File: src/rtl/pwm_pkg.sv
// Shared constants for the PWM generator: default sizes and the register map.
package pwm_pkg;

  localparam int N_CH_DEF  = 7;
  localparam int CNT_W_DEF = 8;

  // Register addresses; duty registers occupy ADDR_DUTY0 .. ADDR_DUTY0+N_CH-1.
  localparam logic [3:0] ADDR_DUTY0  = 4'd0;
  localparam logic [3:0] ADDR_PERIOD = 4'd8;
  localparam logic [3:0] ADDR_PRESC  = 4'd9;
  localparam logic [3:0] ADDR_CTRL   = 4'd10;

endpackage

File: src/rtl/pwm_timebase.sv
// Prescaler + main period counter. Counting starts one edge after enable
// rises (run_q), so the first cnt = 0 cycle follows the enable write by one
// edge and the registered outputs follow it by one more.
module pwm_timebase
  import pwm_pkg::*;
#(
  parameter int CNT_W = CNT_W_DEF
) (
  input  logic             clk,
  input  logic             rst,
  input  logic             en,
  input  logic [CNT_W-1:0] per_act,
  input  logic [CNT_W-1:0] presc_act,
  output logic [CNT_W-1:0] cnt,
  output logic             running,
  output logic             boundary,
  output logic             first
);

  logic             run_q, run_d;
  logic [CNT_W-1:0] pre_cnt_q, pre_cnt_d;
  logic [CNT_W-1:0] cnt_q, cnt_d;
  logic             tick;

  // Status decode from the current counter values.
  always_comb begin
    running  = en && run_q;
    tick     = running && (pre_cnt_q == presc_act);
    boundary = tick && (cnt_q == per_act);
    first    = running && (pre_cnt_q == '0) && (cnt_q == '0);
    cnt      = cnt_q;
  end

  // Next counter values: held at zero when idle, wrap at the boundary.
  always_comb begin
    run_d     = en;
    pre_cnt_d = pre_cnt_q;
    cnt_d     = cnt_q;
    if (!running) begin
      pre_cnt_d = '0;
      cnt_d     = '0;
    end else if (tick) begin
      pre_cnt_d = '0;
      cnt_d     = boundary ? '0 : cnt_q + CNT_W'(1);
    end else begin
      pre_cnt_d = pre_cnt_q + CNT_W'(1);
    end
  end

  // Counter state registers.
  always_ff @(posedge clk) begin
    if (rst) begin
      run_q     <= 1'b0;
      pre_cnt_q <= '0;
      cnt_q     <= '0;
    end else begin
      run_q     <= run_d;
      pre_cnt_q <= pre_cnt_d;
      cnt_q     <= cnt_d;
    end
  end

endmodule

File: src/rtl/pwm_gen.sv
// Multi-channel PWM generator with shadowed duty/period/prescaler registers.
// Shadows are written by the bus; active copies load at the period boundary
// (or continuously while not running), so a period never sees a torn update.
module pwm_gen
  import pwm_pkg::*;
#(
  parameter int N_CH  = N_CH_DEF,
  parameter int CNT_W = CNT_W_DEF
) (
  input  logic             clk,
  input  logic             rst,
  input  logic             wr_en,
  input  logic [3:0]       wr_addr,
  input  logic [CNT_W-1:0] wr_data,
  output logic [N_CH-1:0]  pwm_dc,
  output logic             period_start
);

  logic [CNT_W-1:0] duty_sh_q  [N_CH];
  logic [CNT_W-1:0] duty_sh_d  [N_CH];
  logic [CNT_W-1:0] duty_act_q [N_CH];
  logic [CNT_W-1:0] duty_act_d [N_CH];
  logic [CNT_W-1:0] per_sh_q, per_sh_d, per_act_q, per_act_d;
  logic [CNT_W-1:0] presc_sh_q, presc_sh_d, presc_act_q, presc_act_d;
  logic             en_q, en_d;
  logic [N_CH-1:0]  pwm_q, pwm_d;
  logic             ps_q, ps_d;

  logic [CNT_W-1:0] cnt;
  logic             running, boundary, first, load;

  pwm_timebase #(.CNT_W(CNT_W)) u_timebase (
    .clk       (clk),
    .rst       (rst),
    .en        (en_q),
    .per_act   (per_act_q),
    .presc_act (presc_act_q),
    .cnt       (cnt),
    .running   (running),
    .boundary  (boundary),
    .first     (first)
  );

  // Bus write decode into shadows and ctrl; unmapped addresses fall through.
  always_comb begin
    duty_sh_d  = duty_sh_q;
    per_sh_d   = per_sh_q;
    presc_sh_d = presc_sh_q;
    en_d       = en_q;
    if (wr_en) begin
      for (int i = 0; i < N_CH; i++) begin
        if (wr_addr == ADDR_DUTY0 + 4'(i)) duty_sh_d[i] = wr_data;
      end
      if (wr_addr == ADDR_PERIOD) per_sh_d   = wr_data;
      if (wr_addr == ADDR_PRESC)  presc_sh_d = wr_data;
      if (wr_addr == ADDR_CTRL)   en_d       = wr_data[0];
    end
  end

  // Active registers take the pre-write shadow at a boundary or when idle.
  always_comb begin
    load        = !running || boundary;
    duty_act_d  = duty_act_q;
    per_act_d   = per_act_q;
    presc_act_d = presc_act_q;
    if (load) begin
      duty_act_d  = duty_sh_q;
      per_act_d   = per_sh_q;
      presc_act_d = presc_sh_q;
    end
  end

  // Per-channel compare and period-start pulse, registered one edge after cnt.
  always_comb begin
    for (int i = 0; i < N_CH; i++) begin
      pwm_d[i] = running && (cnt < duty_act_q[i]);
    end
    ps_d = first;
  end

  // Register bank; reset wins over any coincident write.
  always_ff @(posedge clk) begin
    if (rst) begin
      for (int i = 0; i < N_CH; i++) begin
        duty_sh_q[i]  <= '0;
        duty_act_q[i] <= '0;
      end
      per_sh_q    <= '1;
      per_act_q   <= '1;
      presc_sh_q  <= '0;
      presc_act_q <= '0;
      en_q        <= 1'b0;
      pwm_q       <= '0;
      ps_q        <= 1'b0;
    end else begin
      duty_sh_q   <= duty_sh_d;
      duty_act_q  <= duty_act_d;
      per_sh_q    <= per_sh_d;
      per_act_q   <= per_act_d;
      presc_sh_q  <= presc_sh_d;
      presc_act_q <= presc_act_d;
      en_q        <= en_d;
      pwm_q       <= pwm_d;
      ps_q        <= ps_d;
    end
  end

  assign pwm_dc       = pwm_q;
  assign period_start = ps_q;

endmodule

File: config.mk
export PLATFORM = ihp-sg13g2
export DESIGN_NAME = pwm_gen
export DESIGN_NICKNAME = d
export VERILOG_FILES = /design/src/rtl/pwm_pkg.sv /design/src/rtl/pwm_timebase.sv /design/src/rtl/pwm_gen.sv
export SDC_FILE = /design/constraint.sdc
export NUM_CORES = 1
export LEC_CHECK = 0
export BUFFER_PORTS_ARGS = -buffer_cell sg13g2_buf_1
export CORE_ASPECT_RATIO = 1.4
export CORE_MARGIN = 30
export CORE_UTILIZATION = 30
export DETAILED_ROUTE_END_ITERATION = 8
export HOLD_SLACK_MARGIN = 0.1
export PLACE_DENSITY = 0.55
export SETUP_SLACK_MARGIN = 0.15
export SLEW_MARGIN = 15
export SYNTH_ARGS = -nofsm -noshare
export SYNTH_HDL_FRONTEND = slang
export SYNTH_SLANG_ARGS = --single-unit
File: constraint.sdc
create_clock -name clk -period 1.6 [get_ports clk]
set_input_delay 0.16 -clock clk [delete_from_list [all_inputs] [get_ports clk]]
set_output_delay 0.16 -clock clk [all_outputs]
set_load 0.01 [all_outputs]
* Yosys cells after proc, flatten, opt, wreduce, memory -nomap -nowiden
Index checks and enable logic that the tools add are counted.
** Cells by class
- Add/subtract/negate cells :: 2
- Multiply operators :: 0
- Div/mod/pow operators :: 0
- Order comparisons :: 7
- Equal/unequal tests :: 11
- Shifts and indexed selects :: 0
- Multiplexer cells :: 1
- Bitwise logic cells :: 1
- Reductions and logical operators :: 29
** Operator list (count)
- 8-bit less-than comparator :: 7
- 2-bit AND reduction :: 10
- 8-bit by 1-bit adder with 8-bit output (second input constant) :: 2
- 8-bit equality test :: 2
- 8-bit logical NOT :: 2
- 4-bit by 3-bit equality test with 1-bit output (second input constant) :: 3
- 4-bit equality test (second input constant) :: 3
- 1-bit logical AND :: 12
- 4-bit by 2-bit equality test with 1-bit output (second input constant) :: 2
- 8-bit 2-to-1 mux :: 1
- 4-bit by 1-bit equality test with 1-bit output (second input constant) :: 1
- 4-bit logical NOT :: 1
- 3-bit OR reduction :: 1
- 2-bit OR reduction :: 1
- 1-bit logical NOT :: 1
- 1-bit logical OR :: 1
- 1-bit NOT :: 1
** Storage, ports and cells
- Bits in registers :: 170
- Latch bits :: 0
- Bits in writable memories :: 0
- Bits in read-only memories :: 0
- Word-level logic and storage cells :: 75
- Memories :: 0

* Longest topological paths before layout
Gate-level depths: netlist (run 1).
- Word-level depth :: 4
- Depth in mapped cells :: 9

* Hierarchy
Synthesis (run 1) repeated with hierarchy kept, for this count alone.
** Unflattened totals
- Cell total of the unflattened synthesis :: 987
- Area, all modules :: 15749.0 um2
** By module, submodules not included
- pwm_gen :: times used 1, cells each 862, area each 13794.8 um2, sequential area each 7495.3 um2
- pwm_timebase :: times used 1, cells each 125, area each 1954.1 um2, sequential area each 832.8 um2

* Worst setup path after synthesis (run 1)
No wires, ideal clock.
- Path type :: register -> register
- Start point :: reg u_timebase.pre_cnt_q[0]
- End point :: reg per_act_q[6]
- Arrival time :: 1.215 ns
- Path slack :: 0.266 ns
- Cell stages (with the launch flop) :: 10
- Path buffers :: 3
- Period minus slack after synthesis :: 1.334 ns
- Cell sequence :: dfrbpq_1 > buf_8 > xnor2_1 > nand3_1 > nor3_1 > a21o_1 > buf_4 > buf_8 > mux2_1 > or2_1
** On the way
- Longest elaborated chain between the ends :: 4
** RTL lines
- from (decl) :: RTL line pwm_timebase.sv:21 : logic [CNT_W-1:0] pre_cnt_q, pre_cnt_d;
- from (signal assigned) :: RTL line pwm_timebase.sv:58 : pre_cnt_q <= pre_cnt_d;
- 8-bit equality test :: RTL line pwm_timebase.sv:28 : tick = running && (pre_cnt_q == presc_act);
- 1-bit logical AND :: RTL line pwm_timebase.sv:28
- 1-bit logical AND :: RTL line pwm_timebase.sv:29 : boundary = tick && (cnt_q == per_act);
- 1-bit logical OR :: RTL line pwm_gen.sv:62 : load = !running || boundary;
- to (signal assigned) :: RTL line pwm_gen.sv:99 : per_act_q <= per_act_d;
- to (decl) :: RTL line pwm_gen.sv:23 : logic [CNT_W-1:0] per_sh_q, per_sh_d, per_act_q, per_act_d;
Every way passes these cells.
A chain may end at the register's enable or synchronous reset.

* Worst setup path after layout (run 1)
- Start point :: reg u_timebase.pre_cnt_q[1]
- End point :: reg per_act_q[6]
Same word-level chain as after synthesis.

==> results of run 1 <==
## cells in the mapped netlist (8+ instances only)
library cell	count	share of area (%)
a22oi_1	11	0.78
xnor2_1	23	2.2
mux2_1	17	2.0
buf_4	8	0.76
o21ai_1	36	2.1
nand2_1	252	12
buf_1	52	2.5
dfrbpq_1	170	55
inv_1	18	0.64
or2_1	24	1.4
a21oi_1	145	8.6
nand2b_1	53	3.1
nand3_1	24	1.4
buf_2	11	0.65
nor2b_1	21	1.2
nand4_1	9	0.64
nor2_1	40	1.9
## kinds of logic after synthesis
| family | after synthesis |
|---|---|
| AO/OA/AOI/OAI | 200 |
| XOR/XNOR | 28 |
| buffers and inverters | 92 |
| flip-flops | 170 |
| multiplexers | 17 |
| other | 1 |
| AND/OR/NAND/NOR | 444 |
## final timing paths
path | to | from | slack [ns] | cells past startpoint
hold reg to reg | duty_act_q[8]$_SDFFE_PP0P_ | duty_act_q[8]$_SDFFE_PP0P_ | 0.29 | 2
setup / recovery | per_act_q[6]$_SDFFE_PP1P_ | u_timebase.pre_cnt_q[1]$_SDFF_PP0_ | 0.19 | 8
setup reg to reg | per_act_q[6]$_SDFFE_PP1P_ | u_timebase.pre_cnt_q[1]$_SDFF_PP0_ | 0.19 | 8
hold / removal | duty_sh_q[36]$_SDFFE_PP0P_ | wr_en | 0.20 | 5
## flip-flops by register name (all words and copies together) (netlist names)
signal	count
presc_sh_q	8
u_timebase.run_q	1
duty_sh_q	56
pwm_dc	7
u_timebase.pre_cnt_q	8
period_start	1
en_q	1
presc_act_q	8
duty_act_q	56
per_sh_q	8
u_timebase.cnt	8
per_act_q	8
## area by class of cell
cell class,count,area [µm²]
Fill cell,3227,31390
Timing Repair Buffer,149,1422
Clock buffer,49,1504
Tie cell,170,1234
Multi-Input combinational cell,689,6251
Sequential cell,170,8343
Inverter,18,97.98
Clock inverter,10,54.43
## power by group through the flow
stage | registers, mW | logic [mW] | clock network (mW)
after floorplan | 5.80 | 0.142 | 0
after global placement | 5.81 | 0.203 | 0
after detailed placement | 5.81 | 0.205 | 0
after CTS | 5.76 | 0.220 | 4.48
after global routing | 5.76 | 0.257 | 4.67
final | 5.76 | 0.224 | 4.42
## layer usage
metal	up-vias	track usage [%]
Metal3	89	7.587
Metal5	-	0
Metal4	0	0.04177
Metal2	2976	12.54
Metal1	3702	-
## worst reg2reg max path: stages, from the launching register on
cell and delay [ns]:
dfrbpq_2 0.21, xnor2_1 0.11, nand4_1 0.18, nor3_2 0.14, a21o_1 0.18, buf_8 0.13, buf_1 0.09, mux2_1 0.16
or2_1 0.10
## repair_timing
action,in CTS,in global routing
pin swaps,4,12
hold endpoints to repair,10,0
resized for setup,3,43
setup buffers,5,8
endpoints found under the setup margin,47,80
hold buffers,9,0
## placed cells by master (no fill, tap or decap), types with 6 or more instances in the layout
master         count
nand2_1          242
xnor2_1           23
dlygate4sd3_1      9
o21ai_1           36
buf_2             14
nand2b_1          52
dfrbpq_2           8
buf_1            111
a22oi_1           11
buf_4              6
nand2_2           10
a21oi_1          141
or2_1             24
nand4_1            9
nor2b_1           21
nor2_1            39
tiehi            170
buf_16            18
inv_1             28
mux2_1            17
dfrbpq_1         162
buf_8             40
nand3_1           24
## stage by stage
stage          util (%)  setup WS (ns)  hold slack [ns]
2_1_floorplan         -         0.2663           0.2575
3_3_place_gp      33.61         0.1632           0.2833
3_5_place_dp      33.61        0.08169           0.2869
4_1_cts           37.09         0.1489           0.1692
5_1_grt           37.59         0.1164           0.2178
6_report          37.59         0.1911           0.2049
==> flow_results.xml, run 1 <==
<?xml version="1.0" encoding="UTF-8"?>
<metrics>
  <group name="setup_path">
    <metric name="critical_path.top_delay_family" unit="">simple AND/OR/NAND/NOR gates</metric>
    <metric name="critPathCaptureType" unit="">register</metric>
    <metric name="worst-endpoint-arrival" unit="ns">1.67</metric>
    <metric name="critPathMaxFanout" unit="">8</metric>
    <metric name="timing.critical_path.required" unit="ns">1.86</metric>
    <metric name="path_class" unit="">reg2reg</metric>
    <metric name="critical_path.n_buffers_inverters" unit="">2</metric>
    <metric name="crit_path_max_incr_delay" unit="ns">0.21</metric>
    <metric name="crit_chain" unit="">xnor2_1 -&gt; nand4_1 -&gt; nor3_2 -&gt; a21o_1 -&gt; buf_8 -&gt; buf_1 -&gt; mux2_1 -&gt; or2_1</metric>
    <metric name="start_kind" unit="">register</metric>
    <metric name="cell_with_the_largest_stage_delay_on_the_worst_path" unit="">dfrbpq_2</metric>
  </group>
  <group name="synthesis">
    <metric name="synth-xor-area-share" unit="%">2.661</metric>
    <metric name="main_combinational_cell_family_by_area_after_synthesis" unit="">simple AND/OR/NAND/NOR gates</metric>
    <metric name="avgSynthCellArea" unit="µm²">16.04</metric>
    <metric name="synth.mux.area_fraction" unit="%">2.020</metric>
    <metric name="synthDistinctLibCells" unit="">32</metric>
    <metric name="synthSimpleGateAreaFrac" unit="%">23.49</metric>
    <metric name="syn_area" unit="mm²">0.01527</metric>
    <metric name="netlist_instances" unit="">952</metric>
    <metric name="synth_seq_area_share" unit="%">54.53</metric>
    <metric name="synth-seq-cells" unit="">170</metric>
    <metric name="synth-compound-area-share" unit="%">12.26</metric>
    <metric name="yosysWarnings" unit="">1</metric>
    <metric name="synth_ff_type" unit="">dfrbpq_1</metric>
  </group>
  <group name="finish">
    <metric name="insertedDiodeCount" unit="">0</metric>
    <metric name="fin_cells" unit="">1255</metric>
    <metric name="final_net_count" unit="">1262</metric>
    <metric name="flow.area_growth_from_synthesis" unit="%">23.80</metric>
    <metric name="drive_gt1_share" unit="%">8.765</metric>
    <metric name="design_area" unit="mm²">0.01891</metric>
  </group>
  <group name="timing">
    <metric name="worst-slew-pin-transition" unit="ns">0.3713</metric>
    <metric name="slew_viol_final" unit="">0</metric>
    <metric name="finalCriticalPeriod" unit="ns">1.409</metric>
    <metric name="period_share" unit="%">88.06</metric>
    <metric name="slew_headroom" unit="%">85.19</metric>
    <metric name="max_fanout_violation_count" unit="">1</metric>
    <metric name="fmax" unit="MHz">709.8</metric>
    <metric name="finalHoldViolCount" unit="">0</metric>
    <metric name="rsz0062_at_grt" unit="">yes</metric>
    <metric name="final.setup_skew" unit="ns">0.01313</metric>
    <metric name="setup_tns" unit="ns">0</metric>
    <metric name="setup_viol" unit="">0</metric>
  </group>
  <group name="pwr">
    <metric name="power_density" unit="mW/mm²">550.3</metric>
    <metric name="power_frac_clock" unit="%">42.5</metric>
    <metric name="vdd_drop_max" unit="mV">12.54</metric>
    <metric name="comb_pwr_share" unit="%">2.2</metric>
    <metric name="sw_frac_of_total" unit="%">15.45</metric>
    <metric name="internal_power" unit="mW">8.794</metric>
    <metric name="power.share.sequential" unit="%">55.3</metric>
    <metric name="finalPower" unit="mW">10.40</metric>
    <metric name="p_sw" unit="mW">1.608</metric>
    <metric name="leakagePower" unit="nW">2039</metric>
  </group>
  <group name="detailed_routing">
    <metric name="drt-metal2-wl" unit="µm">16720</metric>
    <metric name="ant_nets" unit="">0</metric>
    <metric name="topRoutingLayerUsed" unit="">Metal4</metric>
    <metric name="dr.first_iter.drc_count" unit="">226</metric>
    <metric name="routed_wire_length_per_instance" unit="µm">23.89</metric>
    <metric name="drt_pre_antenna_iters" unit="">4</metric>
    <metric name="route.metal3.wl" unit="µm">12540</metric>
    <metric name="via_count" unit="">6767</metric>
    <metric name="viasPerCell" unit="">5.392</metric>
    <metric name="metal4_length" unit="µm">727</metric>
    <metric name="remaining_drc_errors" unit="">0</metric>
    <metric name="wire_length_reported_by_the_detailed_router" unit="µm">29990</metric>
  </group>
  <group name="placement">
    <metric name="numPortBuffers" unit="">22</metric>
    <metric name="placement.cell_area" unit="mm²">0.01690</metric>
    <metric name="placed_cells_incl_taps" unit="">1174</metric>
    <metric name="dpl.hpwl" unit="µm">22560</metric>
    <metric name="gpl.final_weighted_congestion" unit="">0.4646</metric>
  </group>
  <group name="global_routing">
    <metric name="grt_pass1_vias" unit="">6963</metric>
    <metric name="grtUsageTotal" unit="%">4.925</metric>
    <metric name="grt_start_max_net_pins" unit="">17</metric>
    <metric name="overflow" unit="">0</metric>
    <metric name="grt_antenna_before_repair" unit="">0</metric>
    <metric name="grt_pass1_wl" unit="µm">46320</metric>
  </group>
  <group name="clock_tree">
    <metric name="clk_transition_reported_paths" unit="ns">0.03</metric>
    <metric name="ctsLongestPathBuffers" unit="">3</metric>
    <metric name="htree_levels" unit="">5</metric>
    <metric name="numCtsBuffers" unit="">49</metric>
    <metric name="clock_sinks" unit="">170</metric>
    <metric name="tritoncts" unit="">done</metric>
    <metric name="worstSkewPairLatency" unit="ns">0.38</metric>
    <metric name="clk_root_buffer_cell" unit="">buf_8</metric>
  </group>
  <group name="floorplanning">
    <metric name="coreArea" unit="mm²">0.05030</metric>
    <metric name="initial_core_util" unit="%">30.36</metric>
    <metric name="n_tap_cell" unit="">0</metric>
    <metric name="fp.dieW" unit="µm">250.7</metric>
    <metric name="floorplan_die_area" unit="mm²">0.08196</metric>
    <metric name="ioPinCount" unit="">23</metric>
    <metric name="die_height" unit="µm">327.0</metric>
    <metric name="fp-row-count" unit="">70</metric>
  </group>
  <group name="status">
    <metric name="failing_checks" unit="">max-fanout violations</metric>
    <metric name="outcome" unit="">finished, violations left</metric>
  </group>
  <group name="flow_run">
    <metric name="maxCapViolations" unit="">0</metric>
  </group>
  <group name="hold_path">
    <metric name="hold_class" unit="">in2reg</metric>
  </group>
</metrics>
No activity file was read; power rests on OpenSTA's default activity.
==> run 2: changes to the inputs <==
--- a/config.mk
+++ b/config.mk
@@ -6,7 +6,6 @@
 export NUM_CORES = 1
 export LEC_CHECK = 0
 export BUFFER_PORTS_ARGS = -buffer_cell sg13g2_buf_1
-export CORE_ASPECT_RATIO = 1.4
 export CORE_MARGIN = 30
 export CORE_UTILIZATION = 30
 export DETAILED_ROUTE_END_ITERATION = 8
==> flow_results.xml, run 2 (same netlist as run 1, synthesis figures left out) <==
<?xml version="1.0" encoding="UTF-8"?>
<metrics>
  <group name="clock_tree">
    <metric name="htree_levels" unit="">5</metric>
    <metric name="worstSkewPairLatency" unit="ns">0.37</metric>
    <metric name="ctsLongestPathBuffers" unit="">3</metric>
    <metric name="clk_transition_reported_paths" unit="ns">0.03</metric>
    <metric name="clk_root_buffer_cell" unit="">buf_8</metric>
    <metric name="tritoncts" unit="">done</metric>
    <metric name="clock_sinks" unit="">170</metric>
    <metric name="numCtsBuffers" unit="">49</metric>
  </group>
  <group name="finish">
    <metric name="sequential_cell_area" unit="mm²">0.008344</metric>
    <metric name="flow.area_growth_from_synthesis" unit="%">22.86</metric>
    <metric name="layout.cells.most_common" unit="">nand2_1</metric>
    <metric name="largestRegisters" unit="">duty_act_q (56), duty_sh_q (56)</metric>
    <metric name="n_fill_cell" unit="">3198</metric>
    <metric name="multi_input_area" unit="mm²">0.006209</metric>
    <metric name="insertedDiodeCount" unit="">0</metric>
    <metric name="final_net_count" unit="">1254</metric>
    <metric name="fin_util" unit="%">37.37</metric>
    <metric name="fin_cells" unit="">1247</metric>
    <metric name="design_area" unit="mm²">0.01876</metric>
    <metric name="layout_common_cells" unit="">nand2_1 (248), tiehi (170), dfrbpq_1 (161), a21oi_1 (144), buf_1 (104)</metric>
    <metric name="drive_gt1_share" unit="%">8.260</metric>
  </group>
  <group name="setup_path">
    <metric name="critical_path.n_buffers_inverters" unit="">2</metric>
    <metric name="crit_path_max_incr_delay" unit="ns">0.22</metric>
    <metric name="critical_path.top_delay_family" unit="">simple AND/OR/NAND/NOR gates</metric>
    <metric name="worst-endpoint-arrival" unit="ns">1.65</metric>
    <metric name="timing.critical_path.required" unit="ns">1.85</metric>
    <metric name="start_kind" unit="">register</metric>
    <metric name="timing.reg2reg.worst_path_depth" unit="">8</metric>
    <metric name="critPathCaptureType" unit="">register</metric>
    <metric name="cell_with_the_largest_stage_delay_on_the_worst_path" unit="">dfrbpq_1</metric>
    <metric name="path_class" unit="">reg2reg</metric>
    <metric name="cp_num_cells" unit="">8</metric>
    <metric name="critPathMaxFanout" unit="">7</metric>
    <metric name="crit_chain" unit="">xnor2_1 -&gt; nand4_1 -&gt; nor3_2 -&gt; a21o_2 -&gt; buf_8 -&gt; buf_2 -&gt; mux2_1 -&gt; or2_1</metric>
  </group>
  <group name="pwr">
    <metric name="p_sw" unit="mW">1.588</metric>
    <metric name="power_density" unit="mW/mm²">553.3</metric>
    <metric name="power.share.sequential" unit="%">55.5</metric>
    <metric name="internal_power" unit="mW">8.791</metric>
    <metric name="vdd_drop_max" unit="mV">22.85</metric>
    <metric name="finalPower" unit="mW">10.38</metric>
    <metric name="leakagePower" unit="nW">2047</metric>
    <metric name="power_frac_clock" unit="%">42.4</metric>
    <metric name="sw_frac_of_total" unit="%">15.30</metric>
    <metric name="comb_pwr_share" unit="%">2.1</metric>
  </group>
  <group name="floorplanning">
    <metric name="floorplan_die_area" unit="mm²">0.08158</metric>
    <metric name="fp.dieW" unit="µm">285.6</metric>
    <metric name="coreArea" unit="mm²">0.05021</metric>
    <metric name="fp-row-count" unit="">59</metric>
    <metric name="die_height" unit="µm">285.6</metric>
    <metric name="initial_core_util" unit="%">30.42</metric>
    <metric name="n_tap_cell" unit="">0</metric>
    <metric name="ioPinCount" unit="">23</metric>
  </group>
  <group name="global_routing">
    <metric name="grtUsageTotal" unit="%">4.802</metric>
    <metric name="grt_start_max_net_pins" unit="">17</metric>
    <metric name="overflow" unit="">0</metric>
    <metric name="grt_pass1_wl" unit="µm">45820</metric>
    <metric name="grt_antenna_before_repair" unit="">0</metric>
    <metric name="grt_pass1_vias" unit="">6961</metric>
  </group>
  <group name="detailed_routing">
    <metric name="via_count" unit="">6699</metric>
    <metric name="remaining_drc_errors" unit="">0</metric>
    <metric name="dr.first_iter.drc_count" unit="">251</metric>
    <metric name="wire_length_reported_by_the_detailed_router" unit="µm">29090</metric>
    <metric name="ant_nets" unit="">0</metric>
    <metric name="routed_wire_length_per_instance" unit="µm">23.33</metric>
    <metric name="drt_pre_antenna_iters" unit="">4</metric>
    <metric name="viasPerCell" unit="">5.372</metric>
  </group>
  <group name="placement">
    <metric name="gpl.final_weighted_congestion" unit="">0.4592</metric>
    <metric name="preCtsSetupSlack" unit="ns">0.09311</metric>
    <metric name="placed_cells_incl_taps" unit="">1175</metric>
    <metric name="placement.cell_area" unit="mm²">0.01694</metric>
    <metric name="dpl.hpwl" unit="µm">22420</metric>
    <metric name="numPortBuffers" unit="">22</metric>
  </group>
  <group name="timing">
    <metric name="slew_viol_final" unit="">0</metric>
    <metric name="slew_headroom" unit="%">83.52</metric>
    <metric name="finalHoldViolCount" unit="">0</metric>
    <metric name="whs" unit="ns">0.1329</metric>
    <metric name="rsz0062_at_grt" unit="">yes</metric>
    <metric name="finalCriticalPeriod" unit="ns">1.395</metric>
    <metric name="fmax" unit="MHz">716.9</metric>
    <metric name="period_share" unit="%">87.18</metric>
    <metric name="setup_slack" unit="ns">0.2051</metric>
    <metric name="max_fanout_violation_count" unit="">1</metric>
    <metric name="final.setup_skew" unit="ns">0.005516</metric>
    <metric name="worst-slew-pin-transition" unit="ns">0.4133</metric>
    <metric name="setup_viol" unit="">0</metric>
    <metric name="setup_tns" unit="ns">0</metric>
  </group>
  <group name="hold_path">
    <metric name="worstHoldPathCells" unit="">3</metric>
    <metric name="hold_class" unit="">in2reg</metric>
  </group>
  <group name="status">
    <metric name="failing_checks" unit="">max-fanout violations</metric>
    <metric name="outcome" unit="">finished, violations left</metric>
  </group>
  <group name="flow_run">
    <metric name="maxCapViolations" unit="">0</metric>
  </group>
</metrics>
[run 2: power by group through the flow]
stage,logic (mW),clock network [mW],registers (mW)
after floorplan,0.142,0,5.80
after global placement,0.207,0,5.81
after detailed placement,0.208,0,5.81
after CTS,0.219,4.45,5.76
after global routing,0.255,4.65,5.76
final,0.221,4.40,5.76
[run 2: per-layer routing]
layer | wire length [µm] | GRT usage, % | up-vias
Metal3 | 13570 | 8.204 | 82
Metal4 | 739 | 0 | 0
Metal1 | - | - | 3680
Metal5 | 0 | 0 | -
Metal2 | 14780 | 11.29 | 2937
[run 2: worst paths after layout]
| path | slack, ns | from | endpoint |
|---|---|---|---|
| setup / recovery | 0.21 | u_timebase.pre_cnt_q[6]$_SDFF_PP0_ | per_act_q[3]$_SDFFE_PP1P_ |
| hold / removal | 0.13 | wr_data[2] | presc_sh_q[2]$_SDFFE_PP0P_ |
| setup reg to reg | 0.21 | u_timebase.pre_cnt_q[6]$_SDFF_PP0_ | per_act_q[3]$_SDFFE_PP1P_ |
| hold reg to reg | 0.29 | duty_act_q[48]$_SDFFE_PP0P_ | duty_act_q[48]$_SDFFE_PP0P_ |
[run 2: cell type report]
| class | count | area share (%) |
|---|---|---|
| Sequential cell | 170 | 44.47 |
| Clock buffer | 49 | 8.017 |
| Clock inverter | 10 | 0.2901 |
| Tie cell | 170 | 6.576 |
| Inverter | 18 | 0.5222 |
| Timing Repair Buffer | 141 | 7.030 |
| Multi-Input combinational cell | 689 | 33.09 |
[run 2: worst reg2reg max path, delay by kind of cell, from the launching register on]
| family | cells | stage delay [ns] |
|---|---|---|
| simple gates | 3 | 0.43 |
| mux | 1 | 0.16 |
| flops | 1 | 0.22 |
| compound gates | 1 | 0.16 |
| buf+inv | 2 | 0.18 |
| xor+xnor | 1 | 0.13 |
[run 2: timing repair]
action | in CTS | in global routing
setup endpoints to repair | 53 | 75
setup buffers | 1 | 5
hold buffers | 7 | 0
resized for setup | 3 | 31
endpoints found under the hold margin | 11 | 0
pin swaps | 1 | 10
==> run 3: changes to the inputs <==
--- a/config.mk
+++ b/config.mk
@@ -8,6 +8,7 @@
 export BUFFER_PORTS_ARGS = -buffer_cell sg13g2_buf_1
 export CORE_MARGIN = 30
 export CORE_UTILIZATION = 30
+export CTS_BUF_LIST = sg13g2_buf_8
 export DETAILED_ROUTE_END_ITERATION = 8
 export HOLD_SLACK_MARGIN = 0.1
 export PLACE_DENSITY = 0.55
==> flow_results.xml, run 3 (same netlist as run 1, synthesis figures left out) <==
<?xml version="1.0" encoding="UTF-8"?>
<metrics>
  <group name="status">
    <metric name="outcome" unit="">finished, violations left</metric>
    <metric name="failing_checks" unit="">max-fanout violations</metric>
  </group>
  <group name="timing">
    <metric name="slew_headroom" unit="%">83.67</metric>
    <metric name="setup_tns" unit="ns">0</metric>
    <metric name="final.setup_skew" unit="ns">0.007679</metric>
    <metric name="slew_viol_final" unit="">0</metric>
    <metric name="setup_slack" unit="ns">0.2194</metric>
    <metric name="rsz0062_at_grt" unit="">yes</metric>
    <metric name="finalHoldViolCount" unit="">0</metric>
    <metric name="max_fanout_violation_count" unit="">1</metric>
    <metric name="whs" unit="ns">0.1559</metric>
    <metric name="setup_viol" unit="">0</metric>
    <metric name="worst-slew-pin-transition" unit="ns">0.4093</metric>
    <metric name="period_share" unit="%">86.29</metric>
    <metric name="fmax" unit="MHz">724.3</metric>
    <metric name="finalCriticalPeriod" unit="ns">1.381</metric>
  </group>
  <group name="hold_path">
    <metric name="holdPathEnd" unit="">duty_sh_q[45]$_SDFFE_PP0P_</metric>
    <metric name="hold_class" unit="">in2reg</metric>
    <metric name="timing.hold.worst.start" unit="">wr_data[5]</metric>
    <metric name="worstHoldPathCells" unit="">3</metric>
  </group>
  <group name="floorplanning">
    <metric name="fp.dieW" unit="µm">285.6</metric>
    <metric name="n_tap_cell" unit="">0</metric>
    <metric name="ioPinCount" unit="">23</metric>
    <metric name="die_height" unit="µm">285.6</metric>
    <metric name="fp-row-count" unit="">59</metric>
    <metric name="initial_core_util" unit="%">30.42</metric>
    <metric name="floorplan_die_area" unit="mm²">0.08158</metric>
    <metric name="coreArea" unit="mm²">0.05021</metric>
  </group>
  <group name="flow_run">
    <metric name="maxCapViolations" unit="">0</metric>
  </group>
  <group name="placement">
    <metric name="placement.cell_area" unit="mm²">0.01694</metric>
    <metric name="dpl.hpwl" unit="µm">22420</metric>
    <metric name="preCtsSetupSlack" unit="ns">0.09311</metric>
    <metric name="gpl.final_weighted_congestion" unit="">0.4592</metric>
    <metric name="placed_cells_incl_taps" unit="">1175</metric>
    <metric name="numPortBuffers" unit="">22</metric>
  </group>
  <group name="finish">
    <metric name="drive_gt1_share" unit="%">7.321</metric>
    <metric name="insertedDiodeCount" unit="">0</metric>
    <metric name="layout.cells.most_common" unit="">nand2_1</metric>
    <metric name="largestRegisters" unit="">duty_act_q (56), duty_sh_q (56)</metric>
    <metric name="design_area" unit="mm²">0.01831</metric>
    <metric name="fin_util" unit="%">36.46</metric>
    <metric name="fin_cells" unit="">1243</metric>
    <metric name="flow.area_growth_from_synthesis" unit="%">19.88</metric>
    <metric name="final_net_count" unit="">1250</metric>
    <metric name="layout_common_cells" unit="">nand2_1 (251), tiehi (170), dfrbpq_1 (163), a21oi_1 (145), buf_1 (107)</metric>
    <metric name="n_fill_cell" unit="">3236</metric>
  </group>
  <group name="clock_tree">
    <metric name="clk_transition_reported_paths" unit="ns">0.03</metric>
    <metric name="tritoncts" unit="">done</metric>
    <metric name="ctsLongestPathBuffers" unit="">3</metric>
    <metric name="clock_sinks" unit="">170</metric>
    <metric name="numCtsBuffers" unit="">49</metric>
    <metric name="clk_root_buffer_cell" unit="">buf_8</metric>
    <metric name="htree_levels" unit="">5</metric>
    <metric name="worstSkewPairLatency" unit="ns">0.31</metric>
  </group>
  <group name="global_routing">
    <metric name="grtUsageTotal" unit="%">4.800</metric>
    <metric name="grt_pass1_vias" unit="">6923</metric>
    <metric name="grt_antenna_before_repair" unit="">0</metric>
    <metric name="overflow" unit="">0</metric>
    <metric name="grt_start_max_net_pins" unit="">17</metric>
    <metric name="grt_pass1_wl" unit="µm">45710</metric>
  </group>
  <group name="setup_path">
    <metric name="critPathCaptureType" unit="">register</metric>
    <metric name="worst-endpoint-arrival" unit="ns">1.56</metric>
    <metric name="path_class" unit="">reg2reg</metric>
    <metric name="timing.critical_path.required" unit="ns">1.78</metric>
    <metric name="worstReg2RegEnd" unit="">duty_act_q[5]$_SDFFE_PP0P_</metric>
    <metric name="timing.reg2reg.worst_path_depth" unit="">10</metric>
    <metric name="setup.reg_to_reg.worst_slack" unit="ns">0.22</metric>
    <metric name="critPathMaxFanout" unit="">8</metric>
    <metric name="worstReg2RegStart" unit="">u_timebase.cnt[5]$_SDFFE_PP0P_</metric>
    <metric name="start_kind" unit="">register</metric>
  </group>
  <group name="detailed_routing">
    <metric name="wire_length_reported_by_the_detailed_router" unit="µm">29090</metric>
    <metric name="remaining_drc_errors" unit="">0</metric>
    <metric name="via_count" unit="">6697</metric>
    <metric name="routed_wire_length_per_instance" unit="µm">23.40</metric>
    <metric name="viasPerCell" unit="">5.388</metric>
    <metric name="drt_pre_antenna_iters" unit="">4</metric>
    <metric name="dr.first_iter.drc_count" unit="">263</metric>
    <metric name="ant_nets" unit="">0</metric>
  </group>
  <group name="pwr">
    <metric name="vdd_drop_max" unit="mV">22.67</metric>
    <metric name="power_density" unit="mW/mm²">520.1</metric>
    <metric name="leakagePower" unit="nW">2062</metric>
    <metric name="finalPower" unit="mW">9.522</metric>
  </group>
</metrics>
## run 3: cell types whose count changed in the layout (fill, tap and decap cells not counted), sizes merged
cell and delta:
buf -2, dlygate4sd3 -2
## run 3: report_power, final
group          switching (mW)  internal [mW]  total [mW]
Clock                    1.28           2.26        3.54
Combinational           0.160         0.0599       0.220
Sequential             0.0132           5.74        5.76
Total                    1.46           8.06        9.52
## run 3: timing repair
| action | 4_1_cts | 5_1_grt |
|---|---|---|
| setup buffers | 1 | 3 |
| hold buffers | 5 | 0 |
| setup endpoints to repair | 53 | 79 |
| pin swaps | 1 | 7 |
| hold endpoints to repair | 5 | 0 |
| resized for setup | 2 | 17 |
## run 3: worst max-delay path: stages, from the launching register on
cell and delay, ns:
dfrbpq_2 0.24, xnor2_1 0.11, nand4_1 0.12, nor2_1 0.09, buf_1 0.12, a21oi_1 0.13, buf_8 0.13, buf_4 0.10
buf_1 0.10, nand2_1 0.05, a21oi_1 0.06
## run 3: final cells by class
type                       count  area (µm²)  share of cell area, %
sequential                   170        8341                  45.56
multi-input combinational    689        6191                  33.82
tie                          170        1234                  6.739
timing repair buffer         137        1234                  6.739
clock buffer                  49        1156                  6.313
inverter                      18       97.98                 0.5352
clock inverter                10       54.43                 0.2973
## run 3: layer usage
metal,wire (µm),GRT usage (%),vias to the layer above
Metal2,14860,11.32,2950
Metal4,603,0,0
Metal3,13630,8.175,71
Metal5,0,0,-
Metal1,-,-,3676
## run 3: how the worst max path moves through the flow
stage | startpoint | endpoint | cells after the start
final | u_timebase.cnt[5]$_SDFFE_PP0P_ | duty_act_q[5]$_SDFFE_PP0P_ | 10
after global routing | u_timebase.cnt[0]$_SDFFE_PP0P_ | duty_act_q[2]$_SDFFE_PP0P_ | 10
after CTS | u_timebase.cnt[0]$_SDFFE_PP0P_ | duty_act_q[5]$_SDFFE_PP0P_ | 10
after detailed placement | u_timebase.pre_cnt_q[1]$_SDFF_PP0_ | per_act_q[3]$_SDFFE_PP1P_ | 8
after global placement | u_timebase.pre_cnt_q[1]$_SDFF_PP0_ | per_act_q[3]$_SDFFE_PP1P_ | 8
after floorplan | u_timebase.pre_cnt_q[0]$_SDFF_PP0_ | per_act_q[6]$_SDFFE_PP1P_ | 9
